<file path="config.mk">
export PLATFORM = ihp-sg13g2
export DESIGN_NAME = down_counter_sched
export DESIGN_NICKNAME = d
export VERILOG_FILES = /design/src/rtl/down_counter_sched.sv
export SDC_FILE = /design/constraint.sdc
export NUM_CORES = 1
export LEC_CHECK = 0
export BUFFER_PORTS_ARGS = -buffer_cell sg13g2_buf_2
export CAP_MARGIN = 20
export CORE_MARGIN = 20
export CORE_UTILIZATION = 35
export CTS_CLUSTER_DIAMETER = 120
export DETAILED_ROUTE_END_ITERATION = 6
export SLEW_MARGIN = 5
export SYNTH_ARGS = -nofsm -noshare
export SYNTH_HDL_FRONTEND = slang
export SYNTH_SLANG_ARGS = --single-unit
export TNS_END_PERCENT = 100
</file>
<file path="constraint.sdc">
create_clock -name clk -period 0.95 [get_ports clk]
set_input_delay 0.095 -clock clk [delete_from_list [all_inputs] [get_ports clk]]
set_output_delay 0.095 -clock clk [all_outputs]
set_load 0.05 [all_outputs]
</file>
<file path="src/rtl/down_counter_sched.sv">
`default_nettype none
// ---------------------------------------------------------------------------
// down_counter_sched : round-robin sharing of one W-bit down counter among
//                      NREQ requesters, with a one-cycle done pulse per run.
// Revision 1.0
// ---------------------------------------------------------------------------
module down_counter_sched #(
  parameter int NREQ = 4,
  parameter int W    = 4
) (
  input  logic              clk,
  input  logic              rst,
  input  logic [NREQ-1:0]   req,
  input  logic [NREQ*W-1:0] load_val,
  output logic [NREQ-1:0]   grant,
  output logic [NREQ-1:0]   done,
  output logic [W-1:0]      count,
  output logic              busy
);

  localparam int PW = (NREQ > 1) ? $clog2(NREQ) : 1;

  localparam logic [1:0] ST_IDLE = 2'd0;
  localparam logic [1:0] ST_RUN  = 2'd1;
  localparam logic [1:0] ST_DONE = 2'd2;

  localparam logic [NREQ-1:0] ONE_HOT0 = NREQ'(1);

  logic [1:0]    state;
  logic [PW-1:0] ptr;
  logic [PW-1:0] gidx;
  logic [PW-1:0] gidx_next;
  logic [PW-1:0] win;
  logic          win_valid;
  logic [W-1:0]  win_load;

  // Scan from the highest offset down so the lowest offset from ptr wins.
  always_comb begin
    int idx;
    idx       = 0;
    win       = ptr;
    win_valid = 1'b0;
    for (int k = NREQ - 1; k >= 0; k--) begin
      idx = int'(ptr) + k;
      if (idx >= NREQ) idx = idx - NREQ;
      if (req[idx]) begin
        win       = PW'(idx);
        win_valid = 1'b1;
      end
    end
  end

  assign win_load  = load_val[int'(win)*W +: W];
  assign gidx_next = (gidx == PW'(NREQ - 1)) ? '0 : gidx + PW'(1);
  assign busy      = (state != ST_IDLE);

  always_ff @(posedge clk or posedge rst) begin
    if (rst) begin
      state <= ST_IDLE;
      grant <= '0;
      done  <= '0;
      count <= '1;
      ptr   <= '0;
      gidx  <= '0;
    end else begin
      case (state)
        ST_IDLE: begin
          done <= '0;
          if (win_valid) begin
            grant <= ONE_HOT0 << win;
            gidx  <= win;
            count <= win_load;
            state <= ST_RUN;
          end
        end
        ST_RUN: begin
          // Abort takes priority over completion; count is left frozen.
          if (!req[gidx]) begin
            grant <= '0;
            ptr   <= gidx_next;
            state <= ST_IDLE;
          end else if (count == '0) begin
            done  <= grant;
            grant <= '0;
            ptr   <= gidx_next;
            state <= ST_DONE;
          end else begin
            count <= count - W'(1);
          end
        end
        ST_DONE: begin
          done  <= '0;
          state <= ST_IDLE;
        end
        default: begin
          grant <= '0;
          done  <= '0;
          state <= ST_IDLE;
        end
      endcase
    end
  end

endmodule
`default_nettype wire

</file>
==> impl_metrics.json, run 1 <==
{
  "status": "finished with violations",
  "violations": "negative setup slack",
  "nets": 241,
  "tightest_slew_ns": 0.2310,
  "multi_input_area_mm2": 0.001103,
  "hold_depth": 3,
  "cp-start-kind": "flop",
  "fillers": 371,
  "wirelength_mm": 4.705,
  "clock_path_buffers": 2,
  "n_tap_cell": 0,
  "cts_num_sinks": 18,
  "skew_ns": 0.008313,
  "pin_count": 35,
  "row_count": 20,
  "fin_setup_tns_ns": -1.050,
  "period_needed_ns": 1.094,
  "synth_seq_cells": 18,
  "gp_congestion": 0.5064,
  "critPathRequiredTime_ns": 1.01,
  "dp_hpwl_mm": 3.851,
  "syn-num-nets": 161,
  "drive_gt1_share_pct": 28.18,
  "cp_slowest_cell": "dfrbpq_2",
  "fmax_mhz": 914.1,
  "fp.dieW_um": 118.7,
  "leakagePower_uw": 0.2051,
  "ctsHoldBuffers": 0,
  "slew_violations": 0,
  "via_count": 1181,
  "clkTransAtPathRegs_ns": 0.04,
  "endpoint_kind": "flop",
  "ys_types": 23,
  "port-buffer-count": 34,
  "drtPass1Iterations": 4,
  "power_uw": 4015,
  "crit_family": "compound AO/OA/AOI/OAI gates",
  "grtUsageTotal_pct": 4.656,
  "ir_drop_v": 0.008153,
  "avgViaCountPerCell": 5.368,
  "antenna_found_initial": 0,
  "antenna_cells": 0,
  "path_buf_inv": 1,
  "instances_no_fill": 220,
  "drt_iter0_drc": 45,
  "place_inst": 206,
  "drv_fanout": 0,
  "cap_violations": 0,
  "crit_top_cell": "o21ai_1",
  "ant_nets": 0,
  "mostFrequentLayoutCells": "buf_2 (41), buf_1 (38), inv_1 (15), dfrbpq_1 (15), o21ai_1 (14)",
  "rsz0062_at_grt": "true",
  "final_common_cell": "buf_2",
  "setup_violations": 14,
  "root_buffer": "buf_4",
  "synthesis.area_mm2": 0.002170,
  "grt_pass1_wl_mm": 7.401,
  "slowest_delay_ns": 0.22,
  "area_growth_pct": 31.19,
  "grt_overflow": 0,
  "worstHoldStart": "load_val[9]",
  "r2r-start": "ptr[1]",
  "syn_area_per_cell_um2": 15.61,
  "period_share_pct": 115.2,
  "path_depth": 7,
  "grt_start_max_net_pins": 9,
  "critPathLaunch": "ptr[1]",
  "start_util_pct": 36.69,
  "cts-buffers-inserted": 5,
  "tritoncts": "done",
  "power_density_mw_per_mm2": 1410,
  "drc": 0,
  "grt_pass1_vias": 1212,
  "crit_path_cell_trace": "or2_1 > a21oi_1 > o21ai_1 > buf_8 > mux2_1 > and2_1 > o21ai_1",
  "floorplan.die_area_mm2": 0.01410,
  "hold_violations": 0,
  "hp-class": "input pin to flop",
  "yosysSeqAreaShare_pct": 40.64,
  "regArea_um2": 887.2,
  "ys_warn_count": 1,
  "crit_fanout": 7,
  "r2r_cells": 7,
  "critical_path_class": "flop to flop",
  "syn_inst": 139,
  "worstPathArrival_ns": 1.15,
  "routedWlPerCell_um": 21.39,
  "clock_latency_ns": 0.19,
  "fin_ws_ns": -0.1439,
  "h-tree-depth": 2,
  "coreArea_mm2": 0.005915,
  "relSlewSlack_pct": 90.79,
  "die_y_um": 118.7
}
## stage by stage
step	hold slack (ns)	setup slack [ns]	utilization (%)	cell area (µm²)
final	0.1410	-0.1439	48.13	2847
after CTS	0.1350	-0.1449	47.33	2800
after global routing	0.1400	-0.2443	48.13	2847
after floorplan	0.2459	-0.06118	-	2201
after detailed placement	0.3089	-0.1636	45.06	2665
after global placement	0.3011	-0.1399	45.06	2665
## registers in the layout (all words and copies together) (netlist names)
register,cells
count,4
done,4
gidx,2
grant,4
ptr,2
state,2
## timing repair
item,4_1_cts,5_1_grt
setup endpoints to repair,14,17
gates resized for setup,3,11
setup buffers,5,5
cloned,0,0
pin swaps,10,11
## kinds of logic (layout without fill, tap and decap cells)
| group | after synthesis | count (layout) | synth area share, % |
|---|---|---|---|
| xor+xnor | 1 | 1 | 0.6690 |
| flops | 18 | 18 | 40.64 |
| mux | 14 | 14 | 12.63 |
| compound gates | 34 | 34 | 16.21 |
| buf+inv | 21 | 102 | 9.867 |
| simple gates | 51 | 51 | 19.99 |
## per-layer routing
layer	track usage [%]	wire length (µm)
Metal5	0	0
Metal4	0	65
Metal3	6.298	1747
Metal2	13.25	2892
## report_power, final
part	total [µW]	internal, µW	switching (µW)
Clock	393	211	182
Sequential	1580	1440	136
Combinational	2040	909	1130
Total	4010	2560	1450
## synth_stat cells
cell | number | area, µm²
dfrbpq_1 | 18 | 881.8
inv_1 | 14 | 76.20
o21ai_1 | 14 | 127.0
mux2_1 | 13 | 235.9
nand2_1 | 11 | 79.83
nor2_1 | 9 | 65.32
and2_1 | 8 | 72.58
a21oi_1 | 7 | 63.50
a22oi_1 | 6 | 65.09
nor2b_1 | 6 | 54.43
or2_1 | 6 | 54.43
a221oi_1 | 4 | 58.06
buf_8 | 4 | 94.35
a21o_1 | 3 | 38.10
buf_4 | 3 | 43.55
nand3_1 | 3 | 27.22
nor3_1 | 3 | 27.22
nand2b_1 | 2 | 18.14
and2_2 | 1 | 10.89
mux4_1 | 1 | 38.10
nand4_1 | 1 | 10.89
nor2b_2 | 1 | 12.70
xnor2_1 | 1 | 14.52
## final timing paths
path,to,slack [ns]
setup / recovery,count[0],-0.14
hold / removal,count[1],0.14
setup reg to reg,count[0],-0.14
hold reg to reg,grant[3],0.32
max in group asynchronous,gidx[0],0.49
min in group asynchronous,grant[1],0.16
## cell type report
| type | instances | share of cell area (%) |
|---|---|---|
| multi-input cells | 100 | 38.75 |
| clock buffers | 6 | 2.804 |
| clock inverters | 2 | 0.3824 |
| repair buffers | 80 | 24.16 |
| inverters | 14 | 2.741 |
| flip-flops and latches | 18 | 31.17 |
## tightest hold or removal path: stages
cell	delay (ns)
buf_2	0.05
mux2_1	0.08
a221oi_1	0.06
Note: power is estimated with default switching activity, not from simulation.
==> run 2, diff against run 1 <==
--- a/config.mk
+++ b/config.mk
@@ -5,10 +5,12 @@
 export SDC_FILE = /design/constraint.sdc
 export NUM_CORES = 1
 export LEC_CHECK = 0
+export ABC_CLOCK_PERIOD_IN_PS = 950
 export BUFFER_PORTS_ARGS = -buffer_cell sg13g2_buf_2
 export CAP_MARGIN = 20
 export CORE_MARGIN = 20
 export CORE_UTILIZATION = 35
+export CTS_BUF_LIST = sg13g2_buf_2
 export CTS_CLUSTER_DIAMETER = 120
 export DETAILED_ROUTE_END_ITERATION = 6
 export SLEW_MARGIN = 5
==> run 2 against run 1 <==
The run still ends with negative setup slack unresolved. Die area unchanged. Combinational power increased by 4%. Fmax decreased by 1.3%. Routed wire length rose by 4.4%. Sequential share of layout area down 0.14 points. Largest power group unchanged.
==> impl_metrics.json, run 2 (synthesis gave the netlist of run 1 again) <==
{
  "status": "finished with violations",
  "violations": "negative setup slack",
  "antenna_cells": 0,
  "metal2_length_mm": 3.079,
  "endpoint_kind": "flop",
  "instances_no_fill": 222,
  "gp_congestion": 0.5064,
  "worstPathArrival_ns": 1.18,
  "drive_gt1_share_pct": 29.73,
  "wirelength_mm": 4.913,
  "final_common_cell": "buf_2",
  "wl_metal3_mm": 1.758,
  "post-route-util_pct": 48.34,
  "tritoncts": "done",
  "n_tap_cell": 0,
  "sw_frac_of_total_pct": 37.13,
  "cts_num_sinks": 18,
  "place_inst": 206,
  "pwr-share-clk_pct": 7.7,
  "drc": 0,
  "ant_nets": 0,
  "drtPass1Iterations": 4,
  "root_buffer": "buf_2",
  "share_comb_of_total_power_pct": 52.9,
  "routedWlPerCell_um": 22.13,
  "pin_count": 35,
  "critical_path_class": "flop to flop",
  "slew_violations": 0,
  "clock_path_buffers": 2,
  "fin_setup_tns_ns": -1.405,
  "avgViaCountPerCell": 5.419,
  "h-tree-depth": 2,
  "grt_start_max_net_pins": 9,
  "area_growth_pct": 31.77,
  "wl_metal4_um": 75,
  "hp-class": "input pin to flop",
  "timing.hold.ws_ns": 0.1350,
  "port-buffer-count": 34,
  "die_y_um": 118.7,
  "seqPwrFrac_pct": 39.3,
  "start_util_pct": 36.69,
  "hold_violations": 0,
  "power_density_mw_per_mm2": 1399,
  "relSlewSlack_pct": 90.71,
  "drv_fanout": 0,
  "antenna_found_initial": 0,
  "grtUsageTotal_pct": 4.817,
  "ir_drop_v": 0.01777,
  "dp_hpwl_mm": 3.851,
  "tightest_slew_ns": 0.2330,
  "floorplan.die_area_mm2": 0.01410,
  "clkTransAtPathRegs_ns": 0.07,
  "mostFrequentLayoutCells": "buf_2 (47), buf_1 (38), inv_1 (15), dfrbpq_1 (15), o21ai_1 (14)",
  "power_switching_uw": 1485,
  "cp-start-kind": "flop",
  "grt_overflow": 0,
  "top_regs": "count (4), done (4), grant (4)",
  "clock_latency_ns": 0.20,
  "row_count": 20,
  "cts-buffers-inserted": 5,
  "period_share_pct": 116.7,
  "fmax_mhz": 902.1,
  "grt_pass1_vias": 1211,
  "cap_violations": 0,
  "nets": 243,
  "fin_ws_ns": -0.1585,
  "rsz0062_at_grt": "true",
  "critPathRequiredTime_ns": 1.02,
  "p_int_uw": 2514,
  "fp.dieW_um": 118.7,
  "drt_iter0_drc": 43,
  "period_needed_ns": 1.108,
  "crit_fanout": 5,
  "leakagePower_uw": 0.2038,
  "skew_ns": 0.01428,
  "grt_pass1_wl_mm": 7.538,
  "setup_violations": 14,
  "via_count": 1203,
  "coreArea_mm2": 0.005915
}
-- run 2: what timing repair did --
| action | in CTS | in global routing |
|---|---|---|
| setup buffers | 3 | 7 |
| pin swaps | 7 | 15 |
| hold buffers | 0 | 0 |
| gates resized for setup | 5 | 14 |
| gates cloned | 0 | 0 |
| endpoints found under the setup margin | 14 | 17 |
-- run 2: critical path, cell delays in order, from the launching register on --
cell and delay, ns:
dfrbpq_2 0.22, buf_8 0.08, and2_1 0.07, o21ai_1 0.09
nand3_1 0.12, buf_1 0.10, a22oi_1 0.10, nand2_1 0.08
o21ai_1 0.10
-- run 2: cell type report --
cell class                      count  area, µm²
Clock buffer                        6      54.43
Sequential cell                    18      887.2
Timing Repair Buffer               82      718.5
Fill cell                         376       3055
Multi-Input combinational cell    100       1110
Inverter                           14      78.02
Clock inverter                      2      10.89
-- run 2: power by group through the flow --
stage / logic (µW) / clock network, µW / registers, µW
finish: 2120 / 308 / 1570
global route: 2280 / 345 / 1590
CTS: 1980 / 314 / 1570
detailed placement: 1910 / 0 / 1590
global placement: 1890 / 0 / 1580
floorplan: 1220 / 0 / 1730
-- run 2: layer usage --
layer	global-route usage (%)	vias to the layer above	share of wire (%)
Metal1	-	654	-
Metal2	13.87	531	63
Metal3	6.400	18	36
Metal4	0	0	1.5
Metal5	0	-	0
-- run 2: worst paths after layout --
path                       cells past startpoint  slack (ns)         from        to
max                                            8       -0.16       ptr[1]  count[0]
min                                            3        0.14  load_val[9]  count[1]
max reg2reg                                    8       -0.16       ptr[1]  count[0]
min reg2reg                                    2        0.32     grant[3]  grant[3]
max in group asynchronous                      3        0.49          rst   gidx[0]
min in group asynchronous                      2        0.15          rst  grant[3]
-- run 2: metrics by stage --
step	instance area (µm²)	power [µW]	worst slack, ns
after floorplan	2201	2944	-0.06118
after global placement	2665	3467	-0.1399
after detailed placement	2665	3500	-0.1636
after CTS	2763	3858	-0.1606
after global routing	2859	4214	-0.2671
final	2859	3999	-0.1585
==> run 3, diff against run 2 <==
--- a/config.mk
+++ b/config.mk
@@ -10,7 +10,7 @@
 export CAP_MARGIN = 20
 export CORE_MARGIN = 20
 export CORE_UTILIZATION = 35
-export CTS_BUF_LIST = sg13g2_buf_2
+export CTS_BUF_LIST = sg13g2_buf_4 sg13g2_buf_8 sg13g2_buf_16
 export CTS_CLUSTER_DIAMETER = 120
 export DETAILED_ROUTE_END_ITERATION = 6
 export SLEW_MARGIN = 5
==> run 3 against run 2 <==
The run still ends with negative setup slack unresolved. Register-to-register slack is essentially flat. Routed wire length shrank 4.2%. Clock skew shrank 0.0060 ns. Fmax grew 1.3%. Critical endpoint unchanged.
==> impl_metrics.json, run 3 (synthesis gave the netlist of run 1 again) <==
{
  "status": "finished with violations",
  "violations": "negative setup slack",
  "crit_family": "compound AO/OA/AOI/OAI gates",
  "clock_latency_ns": 0.19,
  "final_common_cell": "buf_2",
  "area_growth_pct": 31.10,
  "r2r_slack_ns": -0.14,
  "relSlewSlack_pct": 90.79,
  "power_density_mw_per_mm2": 1408,
  "cp_slowest_cell": "dfrbpq_2",
  "slowest_delay_ns": 0.22,
  "multi_input_area_mm2": 0.001103,
  "crit_fanout": 7,
  "grt_start_max_net_pins": 9,
  "mostFrequentLayoutCells": "buf_2 (41), buf_1 (37), inv_1 (16)",
  "grt_overflow": 0,
  "die_y_um": 118.7,
  "cts-buffers-inserted": 5,
  "coreArea_mm2": 0.005915,
  "crit_top_cell": "o21ai_1",
  "drv_fanout": 0,
  "critical_path_class": "flop to flop",
  "avgViaCountPerCell": 5.395,
  "grt_pass1_wl_mm": 7.408,
  "drc": 0,
  "via_count": 1187,
  "cp-start-kind": "flop",
  "ir_drop_v": 0.008152,
  "timing.hold.ws_ns": 0.1410,
  "crit_path_cell_trace": "or2_1 > a21oi_1 > o21ai_1 > buf_8 > mux2_1 > and2_1 > o21ai_1",
  "drtPass1Iterations": 4,
  "pin_count": 35,
  "fillers": 370,
  "antenna_found_initial": 0,
  "cts_num_sinks": 18,
  "top_regs": "count (4), done (4), grant (4)",
  "n_tap_cell": 0,
  "dp_slack_ns": -0.1636,
  "period_needed_ns": 1.094,
  "root_buffer": "buf_4",
  "clock_path_buffers": 2,
  "port-buffer-count": 34,
  "rsz0062_at_grt": "true",
  "critPathRequiredTime_ns": 1.01,
  "drt_iter0_drc": 46,
  "leakagePower_uw": 0.2054,
  "cap_violations": 0,
  "worstPathArrival_ns": 1.15,
  "nets": 241,
  "floorplan.die_area_mm2": 0.01410,
  "setup_violations": 14,
  "grt_pass1_vias": 1214,
  "path_buf_inv": 1,
  "antenna_cells": 0,
  "fmax_mhz": 914.1,
  "endpoint_kind": "flop",
  "gp_congestion": 0.5064,
  "dp_hpwl_mm": 3.851,
  "start_util_pct": 36.69,
  "hold_violations": 0,
  "grtUsageTotal_pct": 4.656,
  "tightest_slew_ns": 0.2310,
  "regArea_um2": 887.2,
  "row_count": 20,
  "h-tree-depth": 2,
  "ant_nets": 0,
  "routedWlPerCell_um": 21.39,
  "slew_violations": 0,
  "clkTransAtPathRegs_ns": 0.04,
  "fin_ws_ns": -0.1439,
  "hp-class": "input pin to flop",
  "period_share_pct": 115.2,
  "wirelength_mm": 4.706,
  "fp.dieW_um": 118.7,
  "drive_gt1_share_pct": 28.18,
  "tritoncts": "done",
  "skew_ns": 0.008313
}
[run 3: final cells by class]
| class | count | share of cell area (%) |
|---|---|---|
| clock inverters | 3 | 0.5740 |
| multi-input cells | 100 | 38.78 |
| inverters | 14 | 2.742 |
| flip-flops and latches | 18 | 31.19 |
| clock buffers | 5 | 2.551 |
| repair buffers | 80 | 24.17 |
[run 3: path summary, 6_finish.rpt]
check	cells past startpoint	end	start
worst max register to register	7	count[0]	ptr[1]
max in group asynchronous	3	gidx[0]	rst
worst max-delay path	7	count[0]	ptr[1]
worst min register to register	2	grant[3]	grant[3]
min in group asynchronous	2	grant[1]	rst
worst min-delay path	3	count[1]	load_val[9]
[run 3: metrics by stage]
stage / total power [µW] / std cells / setup TNS, ns / instance area, µm² / util (%)
floorplan: 2944 / 139 / -0.4866 / 2201 / -
global placement: 3467 / 206 / -0.9924 / 2665 / 45.06
detailed placement: 3500 / 206 / -1.230 / 2665 / 45.06
CTS: 3929 / 219 / -0.9500 / 2798 / 47.30
global route: 4232 / 220 / -2.100 / 2845 / 48.10
finish: 4007 / 220 / -1.046 / 2845 / 48.10
[run 3: what timing repair did]
action	in CTS	in global routing
setup buffers	5	5
gates resized for setup	3	11
pin swaps	10	11
hold buffers	0	0
endpoints found under the setup margin	14	17
[run 3: power breakdown]
group	internal [µW]	total, µW	switching [µW]
combinational	909	2040	1130
sequential	1440	1580	136
clock	203	386	183
total	2550	4010	1450
[run 3: per-layer routing]
layer / track usage [%] / vias to the layer above / wire, µm
Metal3: 6.298 / 17 / 1749
Metal5: 0 / - / 0
Metal4: 0 / 0 / 77
Metal1: - / 650 / -
Metal2: 13.25 / 520 / 2879
[run 3: worst register-to-register path: cells and delay by family (launching register included)]
family,cells,stage delay (ns)
AND/OR/NAND/NOR,2,0.17
buffers and inverters,1,0.12
flip-flops,1,0.22
AO/OA/AOI/OAI,3,0.30
multiplexers,1,0.15
